`src/rtl/keypad_pkg.sv`:
```
// ============================================================================
// Module   : keypad_pkg
// Brief    : Shared sizes and scan-state encoding for the 5x5 keypad scanner.
// Revision : 1.0
// ============================================================================
`default_nettype none

package keypad_pkg;

    localparam int KEY_ROWS   = 5;
    localparam int KEY_COLS   = 5;
    localparam int KEY_NUM    = 25;
    localparam int KEY_CODE_W = 5;
    localparam int KEY_COL_W  = 3;

    typedef enum logic [1:0] {
        ST_DRIVE     = 2'd0,
        ST_SAMPLE    = 2'd1,
        ST_FRAME_END = 2'd2
    } scan_state_t;

endpackage

`default_nettype wire

```
`src/rtl/key_prio_enc.sv`:
```
// ============================================================================
// Module   : key_prio_enc
// Brief    : Combinational lowest-set-bit encoder over the 25-key vector.
// Revision : 1.0
// ============================================================================
`default_nettype none

module key_prio_enc
    import keypad_pkg::*;
(
    input  logic [KEY_NUM-1:0]    vec,
    output logic [KEY_CODE_W-1:0] idx,
    output logic                  nz
);

    // Scan downwards so the lowest set bit is the last to write idx.
    always_comb begin
        idx = '0;
        for (int i = KEY_NUM - 1; i >= 0; i--) begin
            if (vec[i]) begin
                idx = KEY_CODE_W'(i);
            end
        end
    end

    assign nz = |vec;

endmodule

`default_nettype wire

```
`src/rtl/keypad_matrix_scanner.sv`:
```
// ============================================================================
// Module   : keypad_matrix_scanner
// Brief    : 5x5 button-matrix scanner with frame debounce and press/release
//            event handshake.
// Revision : 1.0
// ============================================================================
`default_nettype none

module keypad_matrix_scanner
    import keypad_pkg::*;
#(
    parameter int DWELL_CYCLES    = 50000,
    parameter int DEBOUNCE_FRAMES = 4
) (
    input  logic                  clk,
    input  logic                  rst,
    input  logic                  scan_en,
    output logic [KEY_COLS-1:0]   btn_x,
    input  logic [KEY_ROWS-1:0]   btn_y,
    output logic [KEY_NUM-1:0]    key_state,
    output logic                  key_valid,
    input  logic                  key_ready,
    output logic [KEY_CODE_W-1:0] key_code,
    output logic                  key_press
);

    localparam int CNT_W = (DWELL_CYCLES > 1) ? $clog2(DWELL_CYCLES) : 1;
    localparam int STB_W = (DEBOUNCE_FRAMES > 1) ? $clog2(DEBOUNCE_FRAMES) : 1;
    localparam logic [CNT_W-1:0]     c_cnt_last = CNT_W'(DWELL_CYCLES - 1);
    localparam logic [KEY_COL_W-1:0] c_col_last = KEY_COL_W'(KEY_COLS - 1);

    scan_state_t            r_state;
    scan_state_t            w_state_nxt;
    logic [CNT_W-1:0]       r_cnt;
    logic [KEY_COL_W-1:0]   r_col;
    logic [KEY_NUM-1:0]     r_frame;
    logic [KEY_NUM-1:0]     r_last_frame;
    logic [STB_W-1:0]       r_stable;
    logic [KEY_NUM-1:0]     r_key_state;
    logic [KEY_NUM-1:0]     r_reported;
    logic                   r_valid;
    logic [KEY_CODE_W-1:0]  r_code;
    logic                   r_press;
    logic [KEY_NUM-1:0]     w_diff;
    logic [KEY_CODE_W-1:0]  w_idx;
    logic                   w_nz;
    logic [KEY_COLS-1:0]    w_col_onehot;

    // ---------------- scan sequencer ----------------
    always_ff @(posedge clk) begin
        if (rst) begin
            r_state <= ST_DRIVE;
        end else begin
            r_state <= w_state_nxt;
        end
    end

    always_comb begin
        w_state_nxt = r_state;
        if (scan_en) begin
            case (r_state)
                ST_DRIVE:     if (r_cnt == c_cnt_last) w_state_nxt = ST_SAMPLE;
                ST_SAMPLE:    w_state_nxt = (r_col == c_col_last) ? ST_FRAME_END : ST_DRIVE;
                ST_FRAME_END: w_state_nxt = ST_DRIVE;
                default:      w_state_nxt = ST_DRIVE;
            endcase
        end
    end

    // Counter, column, frame capture and debounce all freeze with scan_en.
    always_ff @(posedge clk) begin
        if (rst) begin
            r_cnt        <= '0;
            r_col        <= '0;
            r_frame      <= '0;
            r_last_frame <= '0;
            r_stable     <= '0;
            r_key_state  <= '0;
        end else if (scan_en) begin
            case (r_state)
                ST_DRIVE: r_cnt <= r_cnt + 1'b1;
                ST_SAMPLE: begin
                    r_frame[int'(r_col) * KEY_ROWS +: KEY_ROWS] <= ~btn_y;
                    r_cnt <= '0;
                    if (r_col != c_col_last) r_col <= r_col + 1'b1;
                end
                ST_FRAME_END: begin
                    r_col <= '0;
                    if (r_frame != r_last_frame) begin
                        r_stable     <= '0;
                        r_last_frame <= r_frame;
                    end else begin
                        if (int'(r_stable) < DEBOUNCE_FRAMES - 1) r_stable <= r_stable + 1'b1;
                        if (DEBOUNCE_FRAMES > 1 && int'(r_stable) == DEBOUNCE_FRAMES - 2)
                            r_key_state <= r_frame;
                    end
                    // A single-frame debounce simply passes every frame through.
                    if (DEBOUNCE_FRAMES == 1) r_key_state <= r_frame;
                end
                default: r_cnt <= '0;
            endcase
        end
    end

    assign w_col_onehot = {{(KEY_COLS-1){1'b0}}, 1'b1} << r_col;
    assign btn_x        = scan_en ? ~w_col_onehot : {KEY_COLS{1'b1}};

    // ---------------- event generation ----------------
    assign w_diff = r_key_state ^ r_reported;

    key_prio_enc u_prio (
        .vec (w_diff),
        .idx (w_idx),
        .nz  (w_nz)
    );

    // reported only tracks accepted events, so any intermediate change that
    // happened while an event was stalled is delivered afterwards.
    always_ff @(posedge clk) begin
        if (rst) begin
            r_reported <= '0;
            r_valid    <= 1'b0;
            r_code     <= '0;
            r_press    <= 1'b0;
        end else if (r_valid) begin
            if (key_ready) begin
                r_reported[r_code] <= r_press;
                r_valid            <= 1'b0;
            end
        end else if (w_nz) begin
            r_valid <= 1'b1;
            r_code  <= w_idx;
            r_press <= r_key_state[w_idx];
        end
    end

    assign key_state = r_key_state;
    assign key_valid = r_valid;
    assign key_code  = r_code;
    assign key_press = r_press;

endmodule

`default_nettype wire
```
`config.mk`:
```
export PLATFORM = ihp-sg13g2
export DESIGN_NAME = keypad_matrix_scanner
export DESIGN_NICKNAME = d
export VERILOG_FILES = /design/src/rtl/keypad_pkg.sv /design/src/rtl/key_prio_enc.sv /design/src/rtl/keypad_matrix_scanner.sv
export SDC_FILE = /design/constraint.sdc
export NUM_CORES = 1
export LEC_CHECK = 0
export BUFFER_PORTS_ARGS = -buffer_cell sg13g2_buf_1
export CELL_PAD_IN_SITES_DETAIL_PLACEMENT = 1
export CELL_PAD_IN_SITES_GLOBAL_PLACEMENT = 2
export CORE_UTILIZATION = 37
export CTS_BUF_LIST = sg13g2_buf_16
export DETAILED_ROUTE_END_ITERATION = 10
export PLACE_DENSITY = 0.86
export SLEW_MARGIN = 10
export SYNTH_ARGS = -nofsm -noshare
export SYNTH_HDL_FRONTEND = slang
export SYNTH_SLANG_ARGS = --single-unit
```
`constraint.sdc`:
```
create_clock -name clk -period 1.7 [get_ports clk]
set_input_delay 0.425 -clock clk [delete_from_list [all_inputs] [get_ports clk]]
set_output_delay 0.425 -clock clk [all_outputs]
set_load 0.02 [all_outputs]
```
Word level (Yosys, flattened, before mapping):

Cells that the tools add are included.

* register bits after elaboration: 130
* input bits: 9

* eq/ne operators: 9
* $add $sub $neg: 4
* muxes and demuxes: 43
* shifts and indexed selects: 3
* multipliers: 1
* reductions and logical operators: 14
* magnitude comparators: 4
* bitwise operators: 6

Operators by type and width (count)
* $mux 5: 26
* $bwmux 25: 2
* $neg 6->33: 1
* $shift 5x33->25 const A: 1
* $shiftx 5x33->25: 1
* $pmux 16 s2: 1
* $ne 25x25->1: 1
* $reduce_or 25->1: 1
* $xor 25x25->25: 1
* $add 16x1->16 const B: 1
* $eq 16x16->1 const B: 1
* $lt 5x6->1 const B: 2
* $not 5->5: 2
* $reduce_and 2->1: 5
* $reduce_and 3->1: 3
* $mux 2: 4
* $mul 3x3->6 const B: 1
* $pmux 3 s2: 1
* $bmux 1 s5: 1
* $demux 1 s5: 1
* $ge 5x1->1 const B: 1
* $mux 1: 5
* $shl 1x3->5 const A: 1
* $eq 2x2->1 const B: 2
* other kinds (14): 18

Logic depth before layout (Yosys ltp):

Gate-level depths: netlist of the first run.

* word-level depth: 28
* gate-level depth with buffers: 10

By module:

A second synthesis of the first run with hierarchy kept.

* cell total of the unflattened synthesis: 764
* area, all modules: 13119.9 um^2

Modules (own cells, without submodules)
* keypad_matrix_scanner: area an instance 12562.8 um^2, instances 1, cells each 709, seq. area each 6368.5 um^2
* key_prio_enc: area an instance 557.0 um^2, instances 1, cells each 55, seq. area each 0.0 um^2

Least setup slack after synthesis of the first run:

Ideal clock, no wire load.

* path type: input -> register
* from: input scan_en
* to: register r_key_state[15], in the netlist key_state[15]
* data arrival time: 1494 ps
* slack: 89 ps
* stages: 8
* cells stage by stage: buf_2 -> inv_1 -> nor3_1 -> nand4_1 -> buf_2 -> buf_4 -> mux2_1 -> and2_1

* cells in the longest elaborated chain, start to end: 1

Ends and longest elaborated chain
* from (decl): line keypad_matrix_scanner.sv:17 `input logic scan_en,`
* $reduce_and 4->1 (no source line)
* to (signal assigned): line keypad_matrix_scanner.sv:95 `r_key_state <= r_frame;`
* to (signal assigned): line keypad_matrix_scanner.sv:98 `if (DEBOUNCE_FRAMES == 1) r_key_state <= r_frame;`
* to (decl): line keypad_matrix_scanner.sv:39 `logic [KEY_NUM-1:0] r_key_state;`

No other way between the ends.
A chain may end at the register's enable or synchronous reset.

Worst setup path in the final report of the first run:

* from: register r_key_state[21], in the netlist key_state[21]
* to: register r_press, in the netlist key_press

* cells in the longest elaborated chain, start to end: 25

Ends and longest elaborated chain
* $xor 25x25->25: line keypad_matrix_scanner.sv:109 `assign w_diff = r_key_state ^ r_reported;`
* $mux 5 (22 in a row): line key_prio_enc.sv:20 `if (vec[i]) begin`
* $bmux 1 s5: line keypad_matrix_scanner.sv:133 `r_press <= r_key_state[w_idx];`
* $mux 1 (implied by the code): line keypad_matrix_scanner.sv:133
* to (signal assigned): line keypad_matrix_scanner.sv:133
* to (decl): line keypad_matrix_scanner.sv:43 `logic r_press;`

Parallel ways exist; a longest one is shown, timed or not. The select of a mux whose other input is x is not followed.

==> out/qor.csv, run 1 <==
metric,value,unit
status,"complete, but fails checks",
failing checks,fanout limit,
core area,33700,um^2
fin crit share,97.88,%
Post-DRT Antenna Nets,0,
Reg area,6379,um^2
Hold EP,r_last_frame[1],
Max Cap Viol,0,
cts hold-fix bufs,0,
Iteration-0 DRC Markers,266,
skew final,0.004686,ns
pin count of the biggest net entering global routing,17,
max-fanout violation count,1,
fillcell total,2287,
ranking of synthesized cells by area,"dfrbpq_1 50%, mux2_1 6.2%, nor2_1 5.5%, nand2_1 5.2%, o21ai_1 5.0%",
share of cells above drive strength 1,8.766,%
worst vdd ir,6529,uV
Die Y,221.4,um
Worst R2R Setup Slack,0.04,ns
mapped cell area,12860,um^2
final worst slack,0.03605,ns
First-pass DRT Iterations,5,
"commonest non-fill, non-tap cells in the layout","160 x buf_1, 130 x tiehi, 124 x dfrbpq_1",
area of the multi-input gates,5969,um^2
DP HPWL,23330,um
effective utilization at floorplan,38.15,%
Worst-Margin Slew,0.3295,ns
Final Max Slew Viols,0,
gr usage total,8.414,%
Die X-Extent,221.4,um
vias in the first global route,6526,
Fin. Hold Viols,0,
Non-Filler Instances,1118,
"worst slack, placed",-0.009857,ns
post-synth top area share,49.53,%
total gr overflow,0,
WP data arrival,1.83,ns
unrepaired setup endpoints after global routing,yes,
Net Switching,1.487,mW
Hold/Removal Path Class,reg2reg,
P_int,8.341,mW
Cells after Synth,794,
DR vias/cell,5.563,
Crit Path Class,reg2reg,
Ys Warns,1,
I/O Buffers,45,
post-DR wirelength/cell,27.18,um
final wirelength,30390,um
synthesis-to-layout area growth,34.42,%
Pleak,1028,nW
number of tap instances,0,
Max Freq,0.6010,GHz
post-route cell area,17280,um^2
Critical Path Sink Type,flop,
placed standard-cell area,14790,um^2
total CTS buffers,49,
Synth area leader,dfrbpq_1,
"CTS clk-pin slew, worst paths",0.02,ns
Comb pwr share,1.1,%
Hold Crit Depth,2,
clk sinks,130,
Rel. slew slack,86.86,%
CTS root buffer,buf_16,
Worst Setup Start Kind,flop,
detailed-route via count,6219,
Metal4 wire len,593,um
pwr dens,568.6,nW/um^2
DRC viols,0,
final setup violating endpoints,0,
post-synth cell types,32,
share of power burned in registers,42.3,%
switching fraction of total power,15.13,%
worst path required time,1.86,ns
die area,49030,um^2
clock share of power,56.6,%
row cnt,48,
GP Congestion,0.4676,
antenna violations before repair,0,
"flops & latches, synth",130,
Metal2 wire length,17140,um
Placed Cells,1052,
Nets,1127,
reg2reg path depth,10,
CTS HTree Levels,5,
hold_sp,r_last_frame[1],
reg2reg start,key_state[21],
diode count,0,
Clock Latency Late Sink,0.29,ns
"most common cell after layout, fill and taps aside",buf_1,
Ports,46,
syn_area_per_cell,16.19,um^2
clock buffer depth,3,
Routed Metal3 length,12650,um
r2r endpoint,key_press,
post-synthesis sequential area ratio,49.53,%
global-route wire length before repair,46300,um
Critical Path Fanout Max,4,
TritonCTS clock tree,done,
min cycle time layout,1.664,ns
[metrics by stage]
step                      utilization (%)  hold slack, ns  setup TNS, ns  total power [mW]
final                               51.28          0.3105              0             9.828
after global placement              43.86          0.2981              0             4.284
after detailed placement            43.88          0.3036       -0.01758             4.286
after floorplan                         -          0.2759              0             4.247
after global routing                51.28          0.3272        -0.1498             10.03
after CTS                           50.58          0.3095      -0.003153             9.843
[worst max path at each step]
stage	startpoint	to	slack, ns	depth (start not counted)
final	key_state[21]	key_press	0.04	10
after global routing	key_state[14]	key_press	-0.05	10
after CTS	r_frame[21]	key_state[6]	-0.003	10
after detailed placement	r_frame[21]	r_last_frame[19]	-0.01	9
after floorplan	scan_en	key_state[15]	0.09	8
after global placement	key_state[1]	key_press	0.01	9
[critical path: stages (launching register included)]
cell and delay (ns):
dfrbpq_2 0.19, xor2_1 0.14, buf_2 0.12, nor2_2 0.03, a221oi_1 0.18, o21ai_1 0.14
a21oi_2 0.17, mux4_1 0.27, a22oi_1 0.12, a221oi_1 0.10, a21oi_1 0.07
[Yosys cell counts]
master and instances:
and2_1 42, a21oi_1 68, nand2b_2 1, nand2b_1 14
mux2_1 44, nor2b_1 6, a21o_1 1, nand3b_1 2
buf_1 43, xor2_1 32, buf_2 3, nor2_1 98
and4_1 2, buf_4 3, a22oi_1 7, nand3_1 12
nor4_2 3, o21ai_1 71, nand4_1 24, a21oi_2 1
and3_2 1, a221oi_1 5, tiehi 1, nor3_1 12
nor4_1 6, or2_1 4, inv_1 30, mux4_1 2
nand2_1 92, xnor2_1 33, and3_1 1, dfrbpq_1 130
[routing by layer]
layer | GRT usage (%) | vias to the layer above | part of all wire (%)
Metal3 | 12.81 | 98 | 42
Metal5 | 0 | - | 0
Metal4 | 0.06269 | 0 | 2.0
Metal2 | 21.67 | 2807 | 56
Metal1 | - | 3314 | -
[cells by family (layout without fill, tap and decap cells)]
family,count (synthesis),count (layout),share of synthesized area (%)
and+or+nand+nor,320,320,20.86
AOI/OAI and AO/OA,153,153,11.17
DFF,130,130,49.53
buffers and inverters,79,274,4.247
xor gates and xnor gates,65,65,7.338
muxes,46,46,6.801
other,1,130,0.05644
[power groups by stage]
stage	sequential [mW]	combinational [mW]	clock (mW)
finish	4.16	0.106	5.56
global route	4.16	0.123	5.75
CTS	4.16	0.101	5.58
detailed placement	4.18	0.101	0
global placement	4.18	0.0998	0
floorplan	4.18	0.0642	0
[registers in the layout, summed over array words and instances (netlist names)]
name,count
key_state,25
r_cnt,16
r_reported,25
r_stable,2
r_frame,25
r_state,2
key_valid,1
key_code,5
r_col,3
r_last_frame,25
key_press,1
[timing repair]
item                       4_1_cts  5_1_grt
pin swaps                        3       20
setup buffers                    1       14
setup endpoints to repair       42       48
gates cloned                     0        0
resized for setup                4       25
[cell type report]
type | count | area share (%)
sequential | 130 | 36.91
multi-input combinational | 584 | 34.54
clock buffer | 49 | 12.86
timing repair buffer | 193 | 9.227
tie | 130 | 5.459
inverter | 30 | 0.9448
clock inverter | 2 | 0.06299
Note: power is estimated with default switching activity, not from simulation.
==> inputs of run 2 (changes only) <==
ABC_CLOCK_PERIOD_IN_PS = 1700   (was unset)
PLACE_DENSITY = unset   (was 0.86)
PLACE_DENSITY_LB_ADDON = 0.1   (was unset)
==> run 2 against run 1 <==
Net effect: the run still ends with fanout limit unresolved; die area is the same; worst setup slack got worse by 0.025 ns; critical path depth increased by 1; cell count fell by 0.54%; via count is 0.50% higher; final area down 0.13%; clock skew barely moved; register-to-register slack got worse by 0.03 ns; global-route usage is 0.39 points higher; first-iteration DRC count fell by 27%; non-clock buffer count decreased by 6; combinational power is 6% higher; critical path type unchanged; critical endpoint unchanged; largest cell class unchanged.
==> out/qor.csv, run 2 (synthesized netlist as in run 1, its figures left out) <==
metric,value,unit,change
pin count of the biggest net entering global routing,17,,unchanged
DP HPWL,25280,um,+8.4%
global-route wire length before repair,48520,um,+4.8%
detailed-route via count,6250,,+0.50%
reg2reg path depth,11,,+1
Worst-Margin Slew,0.3787,ns,+0.04922 ns
unrepaired setup endpoints after global routing,yes,,
Non-Filler Instances,1112,,-0.54%
CTS HTree Levels,5,,unchanged
I/O Buffers,45,,unchanged
failing checks,fanout limit,,
DRC viols,0,,unchanged
Crit Path Class,reg2reg,,
cts hold-fix bufs,0,,unchanged
clk sinks,130,,unchanged
clock buffer depth,3,,unchanged
synthesis-to-layout area growth,34.25,%,
"Largest stage delay, worst path",0.19,ns,-0.08 ns
Hold/Removal Path Class,reg2reg,,
core area,33700,um^2,unchanged
Die X-Extent,221.4,um,unchanged
CP startpoint,key_state[22],,
post-DR wirelength/cell,28.72,um,+5.7%
gr usage total,8.808,%,+0.39 points
"worst slack, placed",-0.0006709,ns,+0.009186 ns
die area,49030,um^2,unchanged
Ports,46,,unchanged
P_int,8.344,mW,about the same
Nets,1121,,-0.53%
"CTS clk-pin slew, worst paths",0.02,ns,about the same
max-fanout violation count,1,,unchanged
WP data arrival,1.84,ns,about the same
"most common cell after layout, fill and taps aside",buf_1,,
total CTS buffers,49,,unchanged
GP Congestion,0.4769,,+2.0%
First-pass DRT Iterations,4,,-1
fin crit share,99.37,%,+1.5 points
Comb pwr share,1.1,%,about the same
worst vdd ir,9153,uV,+40%
crit path capture,key_press,,
Die Y,221.4,um,unchanged
Critical Path Fanout Max,5,,+1
pwr dens,569.7,nW/um^2,+0.19%
DR vias/cell,5.621,,+1.0%
setup_tns,0,ns,unchanged
Pleak,1039,nW,+1.0%
status,"complete, but fails checks",,
number of tap instances,0,,unchanged
crit-path leading delay family,compound AO/OA/AOI/OAI gates,,
clock share of power,56.6,%,about the same
diode count,0,,unchanged
crit-path cells,xor2_1 -> buf_1 -> nand2b_1 -> a221oi_1 -> o21ai_1 -> a21oi_2 -> buf_1 -> nand2b_1 -> a22oi_1 -> a221oi_1 -> a21oi_1,,
worst path required time,1.86,ns,about the same
row cnt,48,,unchanged
effective utilization at floorplan,38.15,%,unchanged
"commonest non-fill, non-tap cells in the layout","156 x buf_1, 130 x tiehi, 126 x dfrbpq_1",,
Placed Cells,1045,,-0.67%
share of cells above drive strength 1,8.813,%,+0.047 points
Rel. slew slack,84.89,%,-2.0 points
Max Freq,0.5920,GHz,-1.5%
Post-DRT Antenna Nets,0,,unchanged
fillcell total,2269,,-0.79%
vias in the first global route,6758,,+3.6%
area of the multi-input gates,6000,um^2,+0.52%
final worst slack,0.01079,ns,-0.02526 ns
Max Cap Viol,0,,unchanged
final setup violating endpoints,0,,unchanged
share of power burned in registers,42.3,%,about the same
Worst Setup Start Kind,flop,,
Final Max Slew Viols,0,,unchanged
reg2reg start,key_state[22],,
CP max-delay cell,a221oi_1,,
Fin. Hold Viols,0,,unchanged
Iteration-0 DRC Markers,195,,-27%
Stages on worst setup path,11,,+1
antenna violations before repair,0,,unchanged
min cycle time layout,1.689,ns,+0.02526 ns
Reg area,6376,um^2,about the same
worst path bufs/invs,2,,+1
Worst R2R Setup Slack,0.01,ns,-0.03 ns
r2r endpoint,key_press,,
CTS root buffer,buf_16,,
switching fraction of total power,15.14,%,about the same
Net Switching,1.489,mW,+0.15%
TritonCTS clock tree,done,,
Critical Path Sink Type,flop,,
total gr overflow,0,,unchanged
final wirelength,31940,um,+5.1%
Clock Latency Late Sink,0.29,ns,about the same
skew final,0.004548,ns,-0.0001379 ns
-- run 2: worst reg2reg max path, delay by kind of cell, from the launching register on --
kind                   cells  stage delay, ns
XOR/XNOR                   1            0.12
flip-flops                 1            0.18
AO/OA/AOI/OAI              6            0.83
AND/OR/NAND/NOR            2            0.18
buffers and inverters      2            0.25
-- run 2: repair_timing --
item                                    4_1_cts  5_1_grt
setup buffers                                 0       16
endpoints found under the setup margin       12       45
pin swaps                                     0       25
resized for setup                             2       20
gates cloned                                  0        0
-- run 2: worst min path at each step --
stage	start	end	slack, ns	depth (start not counted)
detailed placement	r_last_frame[24]	r_last_frame[24]	0.30	2
global placement	r_stable[1]	r_stable[1]	0.29	2
CTS	r_stable[1]	r_stable[1]	0.31	2
floorplan	r_stable[1]	r_stable[1]	0.28	2
global route	r_stable[1]	r_stable[1]	0.32	2
finish	r_last_frame[24]	r_last_frame[24]	0.31	2
-- run 2: cell type report --
type,count,area share [%]
timing repair buffer,187,8.955
sequential,130,36.94
tie,130,5.466
multi-input combinational,584,34.76
inverter,30,0.9460
clock buffer,49,12.88
clock inverter,2,0.06306
-- run 2: power groups by stage --
stage	clock, mW	combinational [mW]	sequential (mW)
floorplan	0	0.0642	4.18
global placement	0	0.106	4.18
detailed placement	0	0.107	4.19
CTS	5.61	0.108	4.16
global route	5.77	0.129	4.16
finish	5.56	0.112	4.16
-- run 2: metrics by stage --
| step | hold slack (ns) | power (mW) | area, um^2 | util [%] |
|---|---|---|---|---|
| after floorplan | 0.2759 | 4.247 | 13790 | - |
| after global placement | 0.2867 | 4.291 | 14800 | 43.92 |
| after detailed placement | 0.3039 | 4.292 | 14800 | 43.92 |
| after CTS | 0.3080 | 9.878 | 17050 | 50.60 |
| after global routing | 0.3242 | 10.06 | 17260 | 51.22 |
| final | 0.3052 | 9.834 | 17260 | 51.22 |
-- run 2: layer usage --
metal	wire length (um)	up-vias	track usage, %
Metal5	0	-	0
Metal4	477	0	0.1702
Metal3	14740	69	14.92
Metal2	16720	2882	20.67
Metal1	-	3299	-
